--- src/rtl/average_threshold_monitor.sv ---
// average_threshold_monitor
// Watches the running-average stream and raises a debounced alarm with
// hysteresis: arm when the average stays above HI_THRESH for DEBOUNCE
// consecutive samples, release when it stays below LO_THRESH for DEBOUNCE
// consecutive samples. Emits one-cycle rise/fall pulses and counts rise
// events in a saturating 16-bit counter. The first WARMUP samples after
// reset are ignored while the upstream averaging window fills.
// Optional: define PEAK_TRACK_EN to add peak_o, the largest average seen
// during the current or most recent alarm episode.
module average_threshold_monitor #(
    parameter logic [31:0] HI_THRESH = 32'd200,
    parameter logic [31:0] LO_THRESH = 32'd100,
    parameter int          DEBOUNCE  = 4,
    parameter int          WARMUP    = 4
) (
    input  logic        clk,
    input  logic        reset,
    input  logic [31:0] average_i,
    input  logic        clear_i,
    output logic        ready_o,
    output logic        alarm_o,
    output logic        rise_o,
    output logic        fall_o,
    output logic [15:0] event_count_o,
    output logic [1:0]  state_o
`ifdef PEAK_TRACK_EN
    ,
    output logic [31:0] peak_o
`endif
);

    localparam int DB_W      = $clog2(DEBOUNCE + 1);
    localparam int WU_W      = (WARMUP < 1) ? 1 : $clog2(WARMUP + 1);
    localparam int WU_LAST_I = (WARMUP > 0) ? WARMUP - 1 : 0;

    localparam logic [DB_W:0]   DB_LAST = (DB_W + 1)'(DEBOUNCE);
    localparam logic [WU_W-1:0] WU_LAST = WU_W'(WU_LAST_I);

    typedef enum logic [1:0] {
        LOW       = 2'b00,
        ARMING    = 2'b01,
        ALARM     = 2'b10,
        DISARMING = 2'b11
    } state_t;

    state_t          state;
    logic [DB_W-1:0] db_cnt;
    logic [WU_W-1:0] wu_cnt;

    logic above_hi;
    logic below_lo;
    logic db_hit;
    logic enter_alarm;

    assign above_hi = (average_i > HI_THRESH);
    assign below_lo = (average_i < LO_THRESH);
    // This sample completes the run of DEBOUNCE qualifying samples.
    assign db_hit   = (({1'b0, db_cnt} + (DB_W + 1)'(1)) == DB_LAST);

    // Arming edge: the FSM leaves LOW/ARMING for ALARM at this clock edge.
    assign enter_alarm = ready_o && above_hi &&
                         (((state == LOW) && (DEBOUNCE == 1)) ||
                          ((state == ARMING) && db_hit));

    assign alarm_o = state[1];
    assign state_o = state;

    // Warm-up: count ignored samples until the upstream window is full.
    always_ff @(posedge clk) begin
        if (reset) begin
            wu_cnt  <= '0;
            ready_o <= (WARMUP == 0);
        end else if (!ready_o) begin
            wu_cnt <= wu_cnt + WU_W'(1);
            if (wu_cnt == WU_LAST) begin
                ready_o <= 1'b1;
            end
        end
    end

    // Hysteresis/debounce FSM with registered rise/fall pulses.
    always_ff @(posedge clk) begin
        if (reset) begin
            state  <= LOW;
            db_cnt <= '0;
            rise_o <= 1'b0;
            fall_o <= 1'b0;
        end else begin
            rise_o <= 1'b0;
            fall_o <= 1'b0;
            if (ready_o) begin
                case (state)
                    LOW: begin
                        if (above_hi) begin
                            if (DEBOUNCE == 1) begin
                                state  <= ALARM;
                                rise_o <= 1'b1;
                                db_cnt <= '0;
                            end else begin
                                state  <= ARMING;
                                db_cnt <= DB_W'(1);
                            end
                        end
                    end
                    ARMING: begin
                        if (above_hi) begin
                            if (db_hit) begin
                                state  <= ALARM;
                                rise_o <= 1'b1;
                                db_cnt <= '0;
                            end else begin
                                db_cnt <= db_cnt + DB_W'(1);
                            end
                        end else begin
                            state  <= LOW;
                            db_cnt <= '0;
                        end
                    end
                    ALARM: begin
                        // Anything at or above LO_THRESH keeps the alarm,
                        // including the band between the two thresholds.
                        if (below_lo) begin
                            if (DEBOUNCE == 1) begin
                                state  <= LOW;
                                fall_o <= 1'b1;
                                db_cnt <= '0;
                            end else begin
                                state  <= DISARMING;
                                db_cnt <= DB_W'(1);
                            end
                        end
                    end
                    DISARMING: begin
                        if (below_lo) begin
                            if (db_hit) begin
                                state  <= LOW;
                                fall_o <= 1'b1;
                                db_cnt <= '0;
                            end else begin
                                db_cnt <= db_cnt + DB_W'(1);
                            end
                        end else begin
                            // Aborted release: back to ALARM without a new rise.
                            state  <= ALARM;
                            db_cnt <= '0;
                        end
                    end
                    default: begin
                        state  <= LOW;
                        db_cnt <= '0;
                    end
                endcase
            end
        end
    end

    // Saturating rise-event counter; clear wins over a coincident rise.
    always_ff @(posedge clk) begin
        if (reset) begin
            event_count_o <= '0;
        end else if (clear_i) begin
            event_count_o <= '0;
        end else if (rise_o && (event_count_o != 16'hFFFF)) begin
            event_count_o <= event_count_o + 16'd1;
        end
    end

`ifdef PEAK_TRACK_EN
    // Peak tracker: load on arming edge, running max while alarmed, else hold.
    always_ff @(posedge clk) begin
        if (reset || clear_i) begin
            peak_o <= '0;
        end else if (enter_alarm) begin
            peak_o <= average_i;
        end else if (state[1] && (average_i > peak_o)) begin
            peak_o <= average_i;
        end
    end
`endif

endmodule

--- config.mk ---
export PLATFORM = ihp-sg13g2
export DESIGN_NAME = average_threshold_monitor
export DESIGN_NICKNAME = d
export VERILOG_FILES = /design/src/rtl/average_threshold_monitor.sv
export SDC_FILE = /design/constraint.sdc
export NUM_CORES = 1
export LEC_CHECK = 0
export ABC_AREA = 1
export BUFFER_PORTS_ARGS = -buffer_cell sg13g2_buf_2
export CORE_MARGIN = 30
export CORE_UTILIZATION = 55
export CTS_CLUSTER_DIAMETER = 200
export DETAILED_ROUTE_END_ITERATION = 10
export GPL_TIMING_DRIVEN = 0
export HOLD_SLACK_MARGIN = 0.06
export PLACE_DENSITY = 0.86
export SKIP_LAST_GASP = 1
export SYNTH_ARGS = -nofsm -noshare
export SYNTH_HDL_FRONTEND = slang
export SYNTH_SLANG_ARGS = --single-unit
--- constraint.sdc ---
create_clock -name clk -period 3.1 [get_ports clk]
set_clock_uncertainty 0.15 [all_clocks]
set_input_delay 0.62 -clock clk [delete_from_list [all_inputs] [get_ports clk]]
set_output_delay 0.62 -clock clk [all_outputs]
set_load 0.02 [all_outputs]
--- ihp-sg13g2_excerpts/config.mk ---
# Excerpt of ihp-sg13g2/config.mk
# A value set with ?= is a default, which the design's own settings replace.
export DONT_USE_CELLS += \
sg13g2_lgcp_1 \
sg13g2_sighold \
sg13g2_slgcp_1 \
sg13g2_dfrbp_2
export MIN_ROUTING_LAYER    ?= Metal2
export MAX_ROUTING_LAYER    ?= Metal5
--- ihp-sg13g2_excerpts/tech.lef ---
# Excerpt of ihp-sg13g2/lef/sg13g2_tech.lef
LAYER Metal1
  TYPE ROUTING ;
  DIRECTION HORIZONTAL ;
  PITCH 0.42 ;
  WIDTH 0.16 ;
END Metal1
LAYER Metal2
  TYPE ROUTING ;
  DIRECTION VERTICAL ;
  PITCH 0.48 ;
  WIDTH 0.20 ;
END Metal2
LAYER Metal3
  TYPE ROUTING ;
  DIRECTION HORIZONTAL ;
  PITCH 0.42 ;
  WIDTH 0.20 ;
END Metal3
LAYER Metal4
  TYPE ROUTING ;
  DIRECTION VERTICAL ;
  PITCH 0.48 ;
  WIDTH 0.20 ;
END Metal4
LAYER Metal5
  TYPE ROUTING ;
  DIRECTION HORIZONTAL ;
  PITCH 0.42 ;
  WIDTH 0.20 ;
END Metal5
# Excerpt of ihp-sg13g2/lef/sg13g2_stdcell.lef
SITE CoreSite
  CLASS CORE ;
  SIZE 0.48 BY 3.78 ;
END CoreSite
--- ihp-sg13g2_excerpts/setRC.tcl ---
# Excerpt of ihp-sg13g2/setRC.tcl
# kohm/um and pF/um, for estimates until the routed wires are extracted.
set_layer_rc -layer Metal2 -resistance 2.53519E-03 -capacitance 1.69121E-04
set_layer_rc -layer Metal3 -resistance 1.54329E-03 -capacitance 1.82832E-04
set_layer_rc -layer Metal4 -resistance 6.31424E-04 -capacitance 1.66454E-04
set_layer_rc -layer Metal5 -resistance 6.84051E-04 -capacitance 8.57431E-05
set_wire_rc -signal -resistance 2.07259E-03 -capacitance 1.73072E-04
set_wire_rc -clock -resistance 2.48603E-03 -capacitance 1.44812E-04
--- ihp-sg13g2_excerpts/cells.lib ---
/* An excerpt, not the whole library; the values are those that the flow read. It holds, for a
   selection of cell families, the type with the most instances after synthesis (run 1). It also
   covers part of the worst setup path after synthesis (run 1). Some of that path's arcs have their
   delay table, with only the index points near the path's slews and loads. Of an arc's conditions,
   only those that set its delay on the path are kept. Everything else is left out. */
/* ihp-sg13g2/lib/sg13g2_stdcell_typ_1p20V_25C.lib */
library (sg13g2_stdcell_typ_1p20V_25C) {
  delay_model : table_lookup;
  capacitive_load_unit (1,pf);
  leakage_power_unit : "1pW";
  time_unit : "1ns";
  voltage_unit : "1V";
  input_threshold_pct_fall : 50;
  input_threshold_pct_rise : 50;
  nom_temperature : 25;
  nom_voltage : 1.2;
  output_threshold_pct_fall : 50;
  output_threshold_pct_rise : 50;
  slew_lower_threshold_pct_fall : 20;
  slew_lower_threshold_pct_rise : 20;
  slew_upper_threshold_pct_fall : 80;
  slew_upper_threshold_pct_rise : 80;
  operating_conditions (sg13g2_stdcell_typ_1p20V_25C) {
    process : 1;
    temperature : 25;
    voltage : 1.2;
  }
  lu_table_template (TIMING_DELAY_7x7ds1) {
    variable_1 : input_net_transition;
    variable_2 : total_output_net_capacitance;
  }
  cell (sg13g2_a21oi_1) {
    area : 9.072;
    pin (Y) {
      direction : "output";
      function : "!((A1*A2)+B1)";
      timing () {
        related_pin : "B1";
        timing_sense : negative_unate;
        timing_type : combinational;
        when : "(A1 * !A2)";
        cell_rise (TIMING_DELAY_7x7ds1) {
          index_1 ("0.0966, 0.174, 0.3294");
          index_2 ("0.001, 0.0234, 0.039");
          values ( \
            "0.0714742, 0.213119, 0.303945", \
            "0.0880628, 0.246723, 0.338496", \
            "0.110441, 0.306734, 0.407092" \
          );
        }
      }
    }
    pin (A1) {
      direction : "input";
      capacitance : 0.00301392;
      rise_capacitance : 0.00298592;
      fall_capacitance : 0.00304192;
    }
    pin (A2) {
      direction : "input";
      capacitance : 0.00304949;
      rise_capacitance : 0.00309582;
      fall_capacitance : 0.00300316;
    }
    pin (B1) {
      direction : "input";
      capacitance : 0.00287829;
      rise_capacitance : 0.0029488;
      fall_capacitance : 0.00280779;
    }
  }
  cell (sg13g2_dfrbpq_1) {
    area : 48.9888;
    cell_leakage_power : 510.516;
    pin (Q) {
      direction : "output";
      function : "IQ";
    }
    pin (CLK) {
      direction : "input";
      capacitance : 0.00276968;
      rise_capacitance : 0.00296935;
      fall_capacitance : 0.00253673;
    }
    pin (D) {
      direction : "input";
      capacitance : 0.00141962;
      rise_capacitance : 0.00140953;
      fall_capacitance : 0.00142972;
    }
    pin (RESET_B) {
      direction : "input";
      capacitance : 0.00508666;
      rise_capacitance : 0.00509659;
      fall_capacitance : 0.00507838;
    }
    ff (IQ,IQN) {
      clear : "RESET_B'";
      clocked_on : "CLK";
      next_state : "D";
    }
  }
  cell (sg13g2_nand2_1) {
    area : 7.2576;
    cell_leakage_power : 81.2456;
    pin (Y) {
      direction : "output";
      function : "!(A*B)";
      timing () {
        related_pin : "A";
        timing_sense : negative_unate;
        timing_type : combinational;
        cell_fall (TIMING_DELAY_7x7ds1) {
          index_1 ("0.0186, 0.0966, 0.174");
          index_2 ("0.001, 0.0234");
          values ( \
            "0.0301493, 0.124142", \
            "0.0529312, 0.165599", \
            "0.0657727, 0.201198" \
          );
        }
      }
      timing () {
        related_pin : "B";
        timing_sense : negative_unate;
        timing_type : combinational;
        cell_fall (TIMING_DELAY_7x7ds1) {
          index_1 ("0.0186, 0.0966");
          index_2 ("0.001, 0.0234, 0.039");
          values ( \
            "0.0350609, 0.128175, 0.191859", \
            "0.0596944, 0.16506, 0.229528" \
          );
        }
      }
    }
    pin (A) {
      direction : "input";
      capacitance : 0.00288593;
      rise_capacitance : 0.00292764;
      fall_capacitance : 0.00284422;
    }
    pin (B) {
      direction : "input";
      capacitance : 0.00297812;
      rise_capacitance : 0.00309603;
      fall_capacitance : 0.0028602;
    }
  }
  cell (sg13g2_nand2b_1) {
    area : 9.072;
    pin (Y) {
      direction : "output";
      function : "!(!A_N*B)";
      timing () {
        related_pin : "A_N";
        timing_sense : positive_unate;
        timing_type : combinational;
        cell_rise (TIMING_DELAY_7x7ds1) {
          index_1 ("0.0186, 0.0966");
          index_2 ("0.001, 0.0234");
          values ( \
            "0.0520899, 0.117563", \
            "0.0854411, 0.151485" \
          );
        }
      }
    }
    pin (A_N) {
      direction : "input";
      capacitance : 0.00224218;
      rise_capacitance : 0.0022721;
      fall_capacitance : 0.00221226;
    }
    pin (B) {
      direction : "input";
      capacitance : 0.00302537;
      rise_capacitance : 0.00314371;
      fall_capacitance : 0.00290704;
    }
  }
  cell (sg13g2_nand4_1) {
    area : 10.8864;
    pin (Y) {
      direction : "output";
      function : "!(A*B*C*D)";
      timing () {
        related_pin : "B";
        timing_sense : negative_unate;
        timing_type : combinational;
        cell_fall (TIMING_DELAY_7x7ds1) {
          index_1 ("0.0186, 0.0966");
          index_2 ("0.001, 0.0234");
          values ( \
            "0.0712232, 0.249198", \
            "0.0971045, 0.281225" \
          );
        }
      }
    }
    pin (A) {
      direction : "input";
      capacitance : 0.00287103;
      rise_capacitance : 0.00290247;
      fall_capacitance : 0.00283958;
    }
    pin (B) {
      direction : "input";
      capacitance : 0.00301034;
      rise_capacitance : 0.00310698;
      fall_capacitance : 0.00291369;
    }
    pin (C) {
      direction : "input";
      capacitance : 0.00302907;
      rise_capacitance : 0.00313842;
      fall_capacitance : 0.00291972;
    }
    pin (D) {
      direction : "input";
      capacitance : 0.00299934;
      rise_capacitance : 0.00312127;
      fall_capacitance : 0.00287742;
    }
  }
  cell (sg13g2_nor2_1) {
    area : 7.2576;
    cell_leakage_power : 82.9235;
    pin (Y) {
      direction : "output";
      function : "!(A+B)";
      timing () {
        related_pin : "A";
        timing_sense : negative_unate;
        timing_type : combinational;
        cell_rise (TIMING_DELAY_7x7ds1) {
          index_1 ("0.0186, 0.0966, 0.174");
          index_2 ("0.001, 0.0234");
          values ( \
            "0.0419479, 0.172917", \
            "0.0656106, 0.20404", \
            "0.078468, 0.231196" \
          );
        }
      }
    }
    pin (A) {
      direction : "input";
      capacitance : 0.00304068;
      rise_capacitance : 0.00301218;
      fall_capacitance : 0.00306918;
    }
    pin (B) {
      direction : "input";
      capacitance : 0.00291906;
      rise_capacitance : 0.00299277;
      fall_capacitance : 0.00284534;
    }
  }
  cell (sg13g2_o21ai_1) {
    area : 9.072;
    pin (Y) {
      direction : "output";
      function : "!((A1+A2)*B1)";
      timing () {
        related_pin : "A2";
        timing_sense : negative_unate;
        timing_type : combinational;
        cell_rise (TIMING_DELAY_7x7ds1) {
          index_1 ("0.0186, 0.0966, 0.174");
          index_2 ("0.001, 0.0234");
          values ( \
            "0.0584838, 0.216364", \
            "0.0878974, 0.251992", \
            "0.108542, 0.286795" \
          );
        }
      }
    }
    pin (A1) {
      direction : "input";
      capacitance : 0.00337155;
      rise_capacitance : 0.00346418;
      fall_capacitance : 0.00327892;
    }
    pin (A2) {
      direction : "input";
      capacitance : 0.0033406;
      rise_capacitance : 0.00352754;
      fall_capacitance : 0.00315366;
    }
    pin (B1) {
      direction : "input";
      capacitance : 0.00320963;
      rise_capacitance : 0.00329962;
      fall_capacitance : 0.00311964;
    }
  }
}
* The excerpt's cells in the synthesized netlist (run 1)
** Instances and area
- nand2_1 :: number 38, total area 275.8 sq um
- nor2_1 :: number 28, total area 203.2 sq um
- dfrbpq_1 :: number 27, total area 1322.7 sq um
- a21oi_1 :: number 19, total area 172.4 sq um
- o21ai_1 :: number 6, total area 54.4 sq um
- nand4_1 :: number 3, total area 32.7 sq um
- nand2b_1 :: number 3, total area 27.2 sq um
- types not in the excerpt (18) :: number 79, total area 747.5 sq um
- all cells :: number 203, total area 2835.9 sq um

* Cell delays on the worst setup path before layout (run 1)
Ideal clock, no wire load.
** Launch
- Kind :: input port to flip-flop
- Arrival at the input port :: 0.6200 ns
** Arcs
- nor2_1 :: arc A->Y, edge in and out fall->rise, slew at the input 0.0000 ns, fanout 1, load capacitance 0.0031 pF, arc delay 0.0484 ns
- nand2_1 :: arc B->Y, edge in and out rise->fall, slew at the input 0.0420 ns, fanout 1, load capacitance 0.0031 pF, arc delay 0.0514 ns
- nor2_1 :: arc A->Y, edge in and out fall->rise, slew at the input 0.0343 ns, fanout 1, load capacitance 0.0031 pF, arc delay 0.0592 ns
- nand4_1 :: arc B->Y, edge in and out rise->fall, slew at the input 0.0471 ns, fanout 2, load capacitance 0.0056 pF, arc delay 0.1179 ns
- a21oi_1 :: arc B1->Y, edge in and out fall->rise, slew at the input 0.1023 ns, fanout 2, load capacitance 0.0057 pF, arc delay 0.1029 ns
- nand2b_1 :: arc A_N->Y, edge in and out rise->rise, slew at the input 0.0864 ns, fanout 2, load capacitance 0.0059 pF, arc delay 0.0956 ns
- nand2_1 :: arc A->Y, edge in and out rise->fall, slew at the input 0.0444 ns, fanout 3, load capacitance 0.0086 pF, arc delay 0.0716 ns
- nand2b_1 :: arc B->Y, edge in and out fall->rise, slew at the input 0.0641 ns, fanout 2, load capacitance 0.0060 pF, arc delay 0.0580 ns
- nand2_1 :: arc A->Y, edge in and out rise->fall, slew at the input 0.0473 ns, fanout 2, load capacitance 0.0063 pF, arc delay 0.0624 ns
- o21ai_1 :: arc A2->Y, edge in and out fall->rise, slew at the input 0.0525 ns, fanout 1, load capacitance 0.0023 pF, arc delay 0.0806 ns
- nor2b_1 :: arc B_N->Y, edge in and out rise->rise, slew at the input 0.0647 ns, fanout 1, load capacitance 0.0014 pF, arc delay 0.0941 ns
** At the end point
- Arrival time :: 1.4622 ns
- Required time :: 2.8293 ns
- Setup slack :: 1.3671 ns

==> results of run 1 <==
[cells in the mapped netlist (4+ instances only)]
library cell	number	area, sq um
xnor2_1	4	58.06
nand3_1	14	127.0
nor2_1	28	203.2
nor3_1	8	72.58
nor2b_1	4	36.29
dfrbpq_1	27	1323
nor2_2	4	43.55
nand2_1	38	275.8
inv_1	25	136.1
a21oi_1	19	172.4
o21ai_1	6	54.43
[cell type report]
| class | instances | area [sq um] |
|---|---|---|
| inverters | 26 | 143.3 |
| tie cells | 27 | 196.0 |
| multi-input cells | 145 | 1281 |
| plain buffers | 4 | 81.65 |
| clock buffers | 5 | 72.58 |
| clock inverters | 1 | 5.443 |
| fillers | 227 | 1234 |
| flip-flops and latches | 27 | 1323 |
| repair buffers | 59 | 529.8 |
[power by group through the flow]
stage          Clock, uW  Combinational (uW)  Sequential [uW]
3_3_place_gp           0                36.5              488
2_1_floorplan          0                17.2              488
3_5_place_dp           0                38.3              488
5_1_grt              147                43.8              481
6_report             131                38.8              481
4_1_cts              137                38.3              481
[sequential cells by signal, indices dropped and copies added, names as in the netlist]
register and cells:
db_cnt 3, event_count_o 16, fall_o 1, ready_o 1, rise_o 1, state_o 2
wu_cnt 3
[final timing paths]
check,endpoint,slack (ns),depth (start not counted),from
max,event_count_o[0]$_SDFFE_PP0P_,1.09,13,event_count_o[0]$_SDFFE_PP0P_
min,db_cnt[2]$_SDFFE_PP0P_,0.13,1,db_cnt[2]$_SDFFE_PP0P_
max reg2reg,event_count_o[0]$_SDFFE_PP0P_,1.09,13,event_count_o[0]$_SDFFE_PP0P_
min reg2reg,db_cnt[2]$_SDFFE_PP0P_,0.13,1,db_cnt[2]$_SDFFE_PP0P_
[per-stage QoR]
| stage | util (%) | instances |
|---|---|---|
| 6_report | 74.65 | 294 |
| 4_1_cts | 74.65 | 294 |
| 5_1_grt | 74.65 | 294 |
| 3_3_place_gp | 72.60 | 285 |
| 2_1_floorplan | - | 229 |
| 3_5_place_dp | 73.04 | 288 |
[logic make-up after synthesis]
kind of cell / Yosys count / share of synthesized area [%]
compound gates: 30 / 10.49
flops: 27 / 46.64
buf+inv: 30 / 7.933
simple gates: 111 / 32.63
xor+xnor: 4 / 2.047
other cells: 1 / 0.2559
[placed cells by master, fill, tap and decap left out, types with 6 or more instances in the layout]
cell type   n
a21oi_1    19
nor3_1      8
nor2_1     28
tiehi      27
dfrbpq_1   27
nand2_1    38
o21ai_1     6
buf_2      56
buf_4       7
nand3_1    14
inv_1      26
[per-layer routing]
layer / track usage, % / part of all wire (%) / vias to the layer above
Metal1: - / - / 829
Metal2: 13.02 / 59 / 605
Metal3: 7.084 / 38 / 25
Metal4: 0 / 3.4 / 0
Metal5: 0 / 0 / -
[worst register-to-register path: cells and delay by family (launching register included)]
kind,cells,stage delay [ns]
flops,1,0.24
buf+inv,3,0.35
simple gates,10,1.15
==> results.ini, run 1 <==
[timing]
period_needed_ns=2.007
rsz0062_at_grt=false
hold_violations=0
period_share_pct=64.75
setup_viol=0
slew_headroom_pct=91.35
fmax_mhz=498.2
maxSlewViolCount=0
setup_ws_ns=1.093
hold_slack_ns=0.1303
tightest_slew_ns=0.2170
drv_fanout=0
setup-tns-final_ns=0

[detailed_routing]
drt-metal2-wl_um=3562
metal3_length_um=2262
dr_wl_metal4_um=206
ant_nets=0
vias=1459
first_iter_violations=91
post_drt_wl_per_cell_um=20.51
drtPass1Iterations=4
post-route-drc-count=0
routed_wl_um=6031
viasPerCell=4.963

[setup_path]
cp-end-kind=register
slowest_delay_ns=0.24
cpLargestDelayFamily=simple AND/OR/NAND/NOR gates
crit_chain=nand2_2 -> nor3_2 -> nand4_1 -> nor3_2 -> nand3_1 -> nor3_2 -> nand3_1 -> buf_4 -> buf_16 -> buf_1 -> nand3_1 -> nand2_1 -> nor2_2
cp_data_required_time_ns=3.03
arrival_ns=1.94
path_class=register to register
slowest_stage=dfrbpq_1
cp-start-kind=register
crit_buf_inv=3
worstPathMaxFanout=8

[floorplanning]
num_rows=18
taps=0
core_area_sq_um=4866
initial_utilization_pct=58.28
dieArea_sq_um=17370
pin_count=57
die_y_um=131.8
die_x_um=131.8

[logic_synthesis]
syn-cell-area_sq_um=2836
ys_seq_area_share_pct=46.64
ys_warn_count=1
ys_types=25
syn_inst=203
ys_ff_latch=27
ys.flop_type=dfrbpq_1
syn_area_per_cell_sq_um=13.97

[clock_tree]
post_cts_resized=0
ctsHoldBuffers=0
cts_inserted_buffers=5
clk_transition_reported_paths_ns=0.05
clk_path_buf_depth=2
cts_root_buffer=buf_4
postCtsSetupRepairBufs=0
insertion_delay_ns=0.20
htree_levels=2
cts_sinks=27
cts_tree=done

[grt]
antenna_found_initial=0
grt_max_degree=9
grt_pass1_vias=1471
gr-total-overflow=0
grt_pass1_wl_um=9388
grt_usage_pct=4.858

[placed_design]
dp_worst_setup_slack_ns=1.121
place.gp.congestion=0.5256
io_buffers=56
dpl.hpwl_um=5221
place_area_sq_um=3554

[outcome]
status=finished, final reports clean

[final_layout]
layout-drive-gt1-share_pct=26.19
syn_to_final_growth_pct=28.09
finalNetCount=330
diodes=0
fin_area_sq_um=3632

[pwr]
internal_power_uw=556.7
powerDensity_nw_per_um2=179.3
power_uw=651.3
pwr-share-clk_pct=20.1
comb_power_share_pct=6.0
swShare_pct=14.51
peakVddDrop_mv=1.660
seq_power_share_pct=73.9
leakagePower_uw=0.09612
switching_power_uw=94.50

[job]
maxCapViolations=0

[hold_path]
min_path_type=register to register

No activity file was read; power rests on OpenSTA's default activity.
==> run 2, diff against run 1 <==
- CORE_UTILIZATION: 55 -> 47
- PLACE_DENSITY: 0.86 -> 0.78
- clock period: 3.1 -> 1.8 ns (I/O delays scaled with it)
==> results.ini, run 2 (same netlist as run 1, synthesis figures left out) <==
[detailed_routing]
routed_wl_um=6674  ; +11%
drtPass1Iterations=4  ; unchanged
post-route-drc-count=0  ; unchanged
vias=1550  ; +6.2%
post_drt_wl_per_cell_um=21.19  ; +3.3%
first_iter_violations=68  ; -25%
ant_nets=0  ; unchanged
viasPerCell=4.921  ; -0.85%

[placed_design]
dpl.hpwl_um=5100  ; -2.3%
placed_cells=288  ; unchanged
place.gp.congestion=0.5104  ; -2.9%
dp_worst_setup_slack_ns=-0.2195  ; -1.341 ns
io_buffers=56  ; unchanged

[timing]
setup-tns-final_ns=-0.06965  ; -0.06965 ns
period_needed_ns=1.820  ; -0.1877 ns
setup_viol=6  ; +6
hold_slack_ns=0.1322  ; +0.001964 ns
tightest_slew_ns=0.2857  ; +0.06869 ns
maxSlewViolCount=0  ; unchanged
drv_fanout=0  ; unchanged
period_share_pct=101.1  ; +36 points
rsz0062_at_grt=true
slew_headroom_pct=88.61  ; -2.7 points
hold_violations=0  ; unchanged
setup_ws_ns=-0.01971  ; -1.112 ns
fmax_mhz=549.5  ; +10%

[grt]
antenna_found_initial=0  ; unchanged
grt_usage_pct=4.630  ; -0.23 points
grt_max_degree=9  ; unchanged
gr-total-overflow=0  ; unchanged
grt_pass1_wl_um=9748  ; +3.8%
grt_pass1_vias=1526  ; +3.7%

[final_layout]
finalNetCount=351  ; +6.4%
layout_common_cells=buf_2 (57), nand2_1 (31), tiehi (27), inv_1 (26), nor2_1 (26)
n_fill_cell=297  ; +31%
multi_input_area_sq_um=1330  ; +3.8%
register_area_sq_um=1330  ; +0.55%
diodes=0  ; unchanged
top_register=event_count_o
fin_cells=315  ; +7.1%
largest_register_ffs=16  ; unchanged
syn_to_final_growth_pct=37.56
final_common_cell=buf_2
layout-drive-gt1-share_pct=30.48  ; +4.3 points
reg.largest.list=event_count_o (16), db_cnt (3), wu_cnt (3)

[clock_tree]
cts_inserted_buffers=5  ; unchanged
cts_tree=done
insertion_delay_ns=0.19  ; about the same
ctsHoldBuffers=0  ; unchanged
clk_path_buf_depth=2  ; unchanged
cts_sinks=27  ; unchanged
htree_levels=2  ; unchanged
clk_transition_reported_paths_ns=0.05  ; about the same
cts_root_buffer=buf_4

[pwr]
leakagePower_uw=0.1409  ; +47%
power_uw=1121  ; +72%
peakVddDrop_mv=5.212  ; +210%
powerDensity_nw_per_um2=287.4  ; +60%

[outcome]
violations=negative setup slack
status=complete, but fails checks

[floorplanning]
num_rows=20  ; +2
die_y_um=137.7  ; +4.5%
pin_count=57  ; unchanged
die_x_um=137.7  ; +4.5%
dieArea_sq_um=18950  ; +9.1%
core_area_sq_um=5842  ; +20%
taps=0  ; unchanged
initial_utilization_pct=48.54  ; -9.7 points

[setup_path]
cp_data_required_time_ns=1.73  ; -1.30 ns
worstPathMaxFanout=8  ; unchanged
slowest_delay_ns=0.20  ; -0.04 ns
cp-end-kind=register
crit_path_frequent_cell=nor3_2
path_class=register to register
slowest_stage=dfrbpq_2
r2r-start=event_count_o[0]$_SDFFE_PP0P_
cp-start-kind=register
crit_chain=nand2_2 -> nor3_2 -> nand4_1 -> nor3_2 -> buf_1 -> nand3_1 -> nor3_2 -> nand3_1 -> buf_4 -> buf_8 -> nand2_2 -> nand2_1 -> nand2_1 -> nor2_1
rrSetupSlack_ns=-0.02  ; -1.11 ns
arrival_ns=1.75  ; -0.19 ns
cp-startpoint=event_count_o[0]$_SDFFE_PP0P_

[job]
maxCapViolations=0  ; unchanged

[hold_path]
worstHoldStart=db_cnt[2]$_SDFFE_PP0P_
min_path_type=register to register

[run 2: cell count changes in the layout (fill, tap and decap cells not counted)]
| cell | previous run | this run |
|---|---|---|
| nor2_2 | 4 | 6 |
| nand2_1 | 38 | 31 |
| dfrbpq_1 | 27 | 23 |
| buf_16 | 1 | 2 |
| a21oi_1 | 19 | 16 |
| inv_4 | 0 | 1 |
| buf_1 | 4 | 22 |
| a21oi_2 | 3 | 6 |
| inv_2 | 1 | 0 |
| nand2_2 | 2 | 9 |
| buf_8 | 0 | 1 |
| nor2_1 | 28 | 26 |
| buf_2 | 56 | 57 |
| dfrbpq_2 | 0 | 4 |
[run 2: power by group]
group	switching [uW]	total [uW]	internal, uW
combinational	34.2	66.2	31.9
clock	121	226	104
sequential	5.87	829	823
[run 2: final timing paths]
path	endpoint	cells past startpoint
worst max register to register	event_count_o[9]$_SDFFE_PP0P_	14
worst max-delay path	event_count_o[9]$_SDFFE_PP0P_	14
worst min register to register	db_cnt[2]$_SDFFE_PP0P_	1
worst min-delay path	db_cnt[2]$_SDFFE_PP0P_	1
[run 2: per-layer routing]
layer / up-vias / track usage, % / wire length, um
Metal1: 870 / - / -
Metal2: 650 / 13.53 / 4260
Metal3: 30 / 5.893 / 2230
Metal4: 0 / 0 / 183
Metal5: - / 0 / 0
[run 2: metrics by stage]
stage	utilization, %	instance area (sq um)
after floorplan	-	3025
after detailed placement	60.84	3554
after CTS	64.44	3765
after global placement	60.47	3533
after global routing	66.77	3901
final	66.77	3901
[run 2: critical path: cells and delay by family (launching register included)]
| family | cells | cell delay (ns) |
|---|---|---|
| buffers and inverters | 3 | 0.29 |
| DFF | 1 | 0.20 |
| and+or+nand+nor | 11 | 1.06 |
[run 2: timing repair]
action	in CTS	in global routing
gates resized for setup	6	19
cloned	0	0
setup buffers	16	9
endpoints found under the setup margin	12	16
pin swaps	4	9
[run 2: layout make-up]
cell class / count / share of cell area, %
buffer: 4 / 2.093
multi-input combinational: 145 / 34.09
timing repair buffer: 80 / 18.93
tie: 27 / 5.023
clock buffer: 5 / 1.860
inverter: 26 / 3.767
clock inverter: 1 / 0.1395
sequential: 27 / 34.09
==> run 3, diff against run 2 <==
==> constraint.sdc (replaced) <==
create_clock -name clk -period 1.8 [get_ports clk]
set_clock_uncertainty 0.15 [all_clocks]
set_input_delay 0.09 -clock clk [delete_from_list [all_inputs] [get_ports clk]]
set_output_delay 0.09 -clock clk [all_outputs]
set_load 0.02 [all_outputs]
==> results.ini, run 3 (same netlist as run 1, synthesis figures left out) <==
[outcome]
status=complete, but fails checks
violations=negative setup slack

[final_layout]
layout_common_cells=buf_2 (57), nand2_1 (31), tiehi (27), inv_1 (26), nor2_1 (26)
fin_cells=318  ; +0.95%
n_fill_cell=291  ; -2.0%
layout-drive-gt1-share_pct=30.19  ; -0.29 points
final_common_cell=buf_2
largest_register_ffs=16  ; unchanged
top_register=event_count_o
syn_to_final_growth_pct=39.28
reg.largest.list=event_count_o (16), db_cnt (3), wu_cnt (3)
finalNetCount=354  ; +0.85%
diodes=0  ; unchanged

[setup_path]
rr_worst_depth=14  ; unchanged
cp-start-kind=register
path_class=register to register
worstPathMaxFanout=8  ; unchanged
crit_path_frequent_cell=nor3_2
crit_chain=nand2_2 -> nor3_2 -> nand4_1 -> nor3_2 -> buf_1 -> nand3_1 -> nor3_2 -> nand3_1 -> buf_4 -> buf_8 -> nand2_2 -> nand2_1 -> nand2_1 -> nor2_1
cp-startpoint=event_count_o[0]$_SDFFE_PP0P_
r2r_end=event_count_o[9]$_SDFFE_PP0P_
slowest_stage=dfrbpq_2
endpoint=event_count_o[9]$_SDFFE_PP0P_
r2r-start=event_count_o[0]$_SDFFE_PP0P_
slowest_delay_ns=0.20  ; about the same
cp_data_required_time_ns=1.73  ; about the same
cp-end-kind=register
rrSetupSlack_ns=-0.02  ; about the same
arrival_ns=1.75  ; about the same

[floorplanning]
core_area_sq_um=5842  ; unchanged
die_x_um=137.7  ; unchanged
dieArea_sq_um=18950  ; unchanged
num_rows=20  ; unchanged
initial_utilization_pct=48.54  ; unchanged
die_y_um=137.7  ; unchanged
pin_count=57  ; unchanged
taps=0  ; unchanged

[hold_path]
worstHoldStart=average_i[2]
min_path_type=input pin to register

[timing]
slew_headroom_pct=88.61  ; unchanged
period_share_pct=101.1  ; about the same
hold_violations=0  ; unchanged
rsz0062_at_grt=true
setup_ws_ns=-0.01972  ; -0.00001610 ns
period_needed_ns=1.820  ; +0.00001610 ns
tightest_slew_ns=0.2857  ; unchanged
hold_slack_ns=0.07905  ; -0.05320 ns
fmax_mhz=549.5  ; about the same
drv_fanout=0  ; unchanged
setup_viol=6  ; unchanged
maxSlewViolCount=0  ; unchanged

[clock_tree]
clk_path_buf_depth=2  ; unchanged
cts_tree=done
cts_sinks=27  ; unchanged
cts_root_buffer=buf_4
insertion_delay_ns=0.19  ; about the same
clk_transition_reported_paths_ns=0.05  ; about the same
cts_inserted_buffers=5  ; unchanged
htree_levels=2  ; unchanged

[detailed_routing]
viasPerCell=4.915  ; -0.11%
post-route-drc-count=0  ; unchanged
drtPass1Iterations=4  ; unchanged
routed_wl_um=6699  ; +0.37%
post_drt_wl_per_cell_um=21.07  ; -0.57%
drt-metal2-wl_um=4271  ; +0.26%
ant_nets=0  ; unchanged
first_iter_violations=70  ; +2.9%
metal3_length_um=2225  ; -0.22%
vias=1563  ; +0.84%
dr_wl_metal4_um=202  ; +10%

[pwr]
leakagePower_uw=0.1397  ; -0.83%
powerDensity_nw_per_um2=284.8  ; -0.89%
peakVddDrop_mv=5.304  ; +1.8%

[grt]
grt_pass1_vias=1540  ; +0.92%
grt_max_degree=9  ; unchanged
grt_pass1_wl_um=9806  ; +0.59%
gr-total-overflow=0  ; unchanged
antenna_found_initial=0  ; unchanged
grt_usage_pct=4.656  ; +0.026 points

[placed_design]
place.gp.congestion=0.5104  ; unchanged
io_buffers=56  ; unchanged
placed_cells=288  ; unchanged
dpl.hpwl_um=5100  ; unchanged

[job]
maxCapViolations=0  ; unchanged

[run 3: cell types whose count changed in the layout (fill, tap and decap cells not counted), sizes merged]
| cell | previous run | this run |
|---|---|---|
| dlygate4sd3 | 0 | 3 |
[run 3: worst min-delay path by stage]
stage                             end  slack (ns)  depth (start not counted)
3_3_place_gp       ready_o$_SDFF_PP0_        0.12                          2
4_1_cts             fall_o$_SDFF_PP0_        0.07                          6
2_1_floorplan  db_cnt[0]$_SDFFE_PP0P_      -0.007                          1
5_1_grt             fall_o$_SDFF_PP0_        0.12                          6
3_5_place_dp       ready_o$_SDFF_PP0_        0.12                          2
6_report            fall_o$_SDFF_PP0_        0.08                          6
[run 3: where the power goes]
part | switching, uW | internal, uW | total (uW)
clock | 121 | 104 | 226
sequential | 5.84 | 823 | 829
combinational | 34.8 | 35.4 | 70.2
total | 162 | 963 | 1120
[run 3: layout make-up]
| cell class | count | area, sq um | share of cell area [%] |
|---|---|---|---|
| Clock inverter | 1 | 5.443 | 0.1378 |
| Sequential cell | 27 | 1330 | 33.67 |
| Clock buffer | 5 | 72.58 | 1.837 |
| Multi-Input combinational cell | 145 | 1330 | 33.67 |
| Inverter | 26 | 147.0 | 3.721 |
| Tie cell | 27 | 196.0 | 4.961 |
| Timing Repair Buffer | 83 | 787.5 | 19.94 |
| Buffer | 4 | 81.65 | 2.067 |
[run 3: worst max-delay path, delay by kind of cell, from the launching register on]
kind | cells | cell delay [ns]
buffers and inverters | 3 | 0.29
flip-flops | 1 | 0.20
AND/OR/NAND/NOR | 11 | 1.06
[run 3: stage by stage]
| step | setup WS [ns] | util, % | power [uW] | cell area [sq um] | TNS, ns |
|---|---|---|---|---|---|
| CTS | 0.01116 | 65.28 | 1132 | 3814 | 0 |
| global placement | 0.01190 | 60.47 | 902.6 | 3533 | 0 |
| floorplan | 0.1328 | - | 869.8 | 3025 | 0 |
| finish | -0.01972 | 67.61 | 1125 | 3950 | -0.06840 |
| global route | -0.1721 | 67.61 | 1164 | 3950 | -1.655 |
| detailed placement | -0.2195 | 60.84 | 904.5 | 3554 | -1.192 |
[run 3: per-layer routing]
| layer | up-vias | share of wire, % | track usage [%] |
|---|---|---|---|
| Metal1 | 876 | - | - |
| Metal2 | 648 | 64 | 13.63 |
| Metal3 | 39 | 33 | 5.911 |
| Metal4 | 0 | 3.0 | 0 |
| Metal5 | - | 0 | 0 |
[run 3: timing repair]
item                                    in CTS  in global routing
hold buffers                                 3                  0
resized for setup                            6                 19
pin swaps                                    4                  9
setup buffers                               16                  9
endpoints found under the setup margin      12                 16
hold endpoints to repair                    12                  0
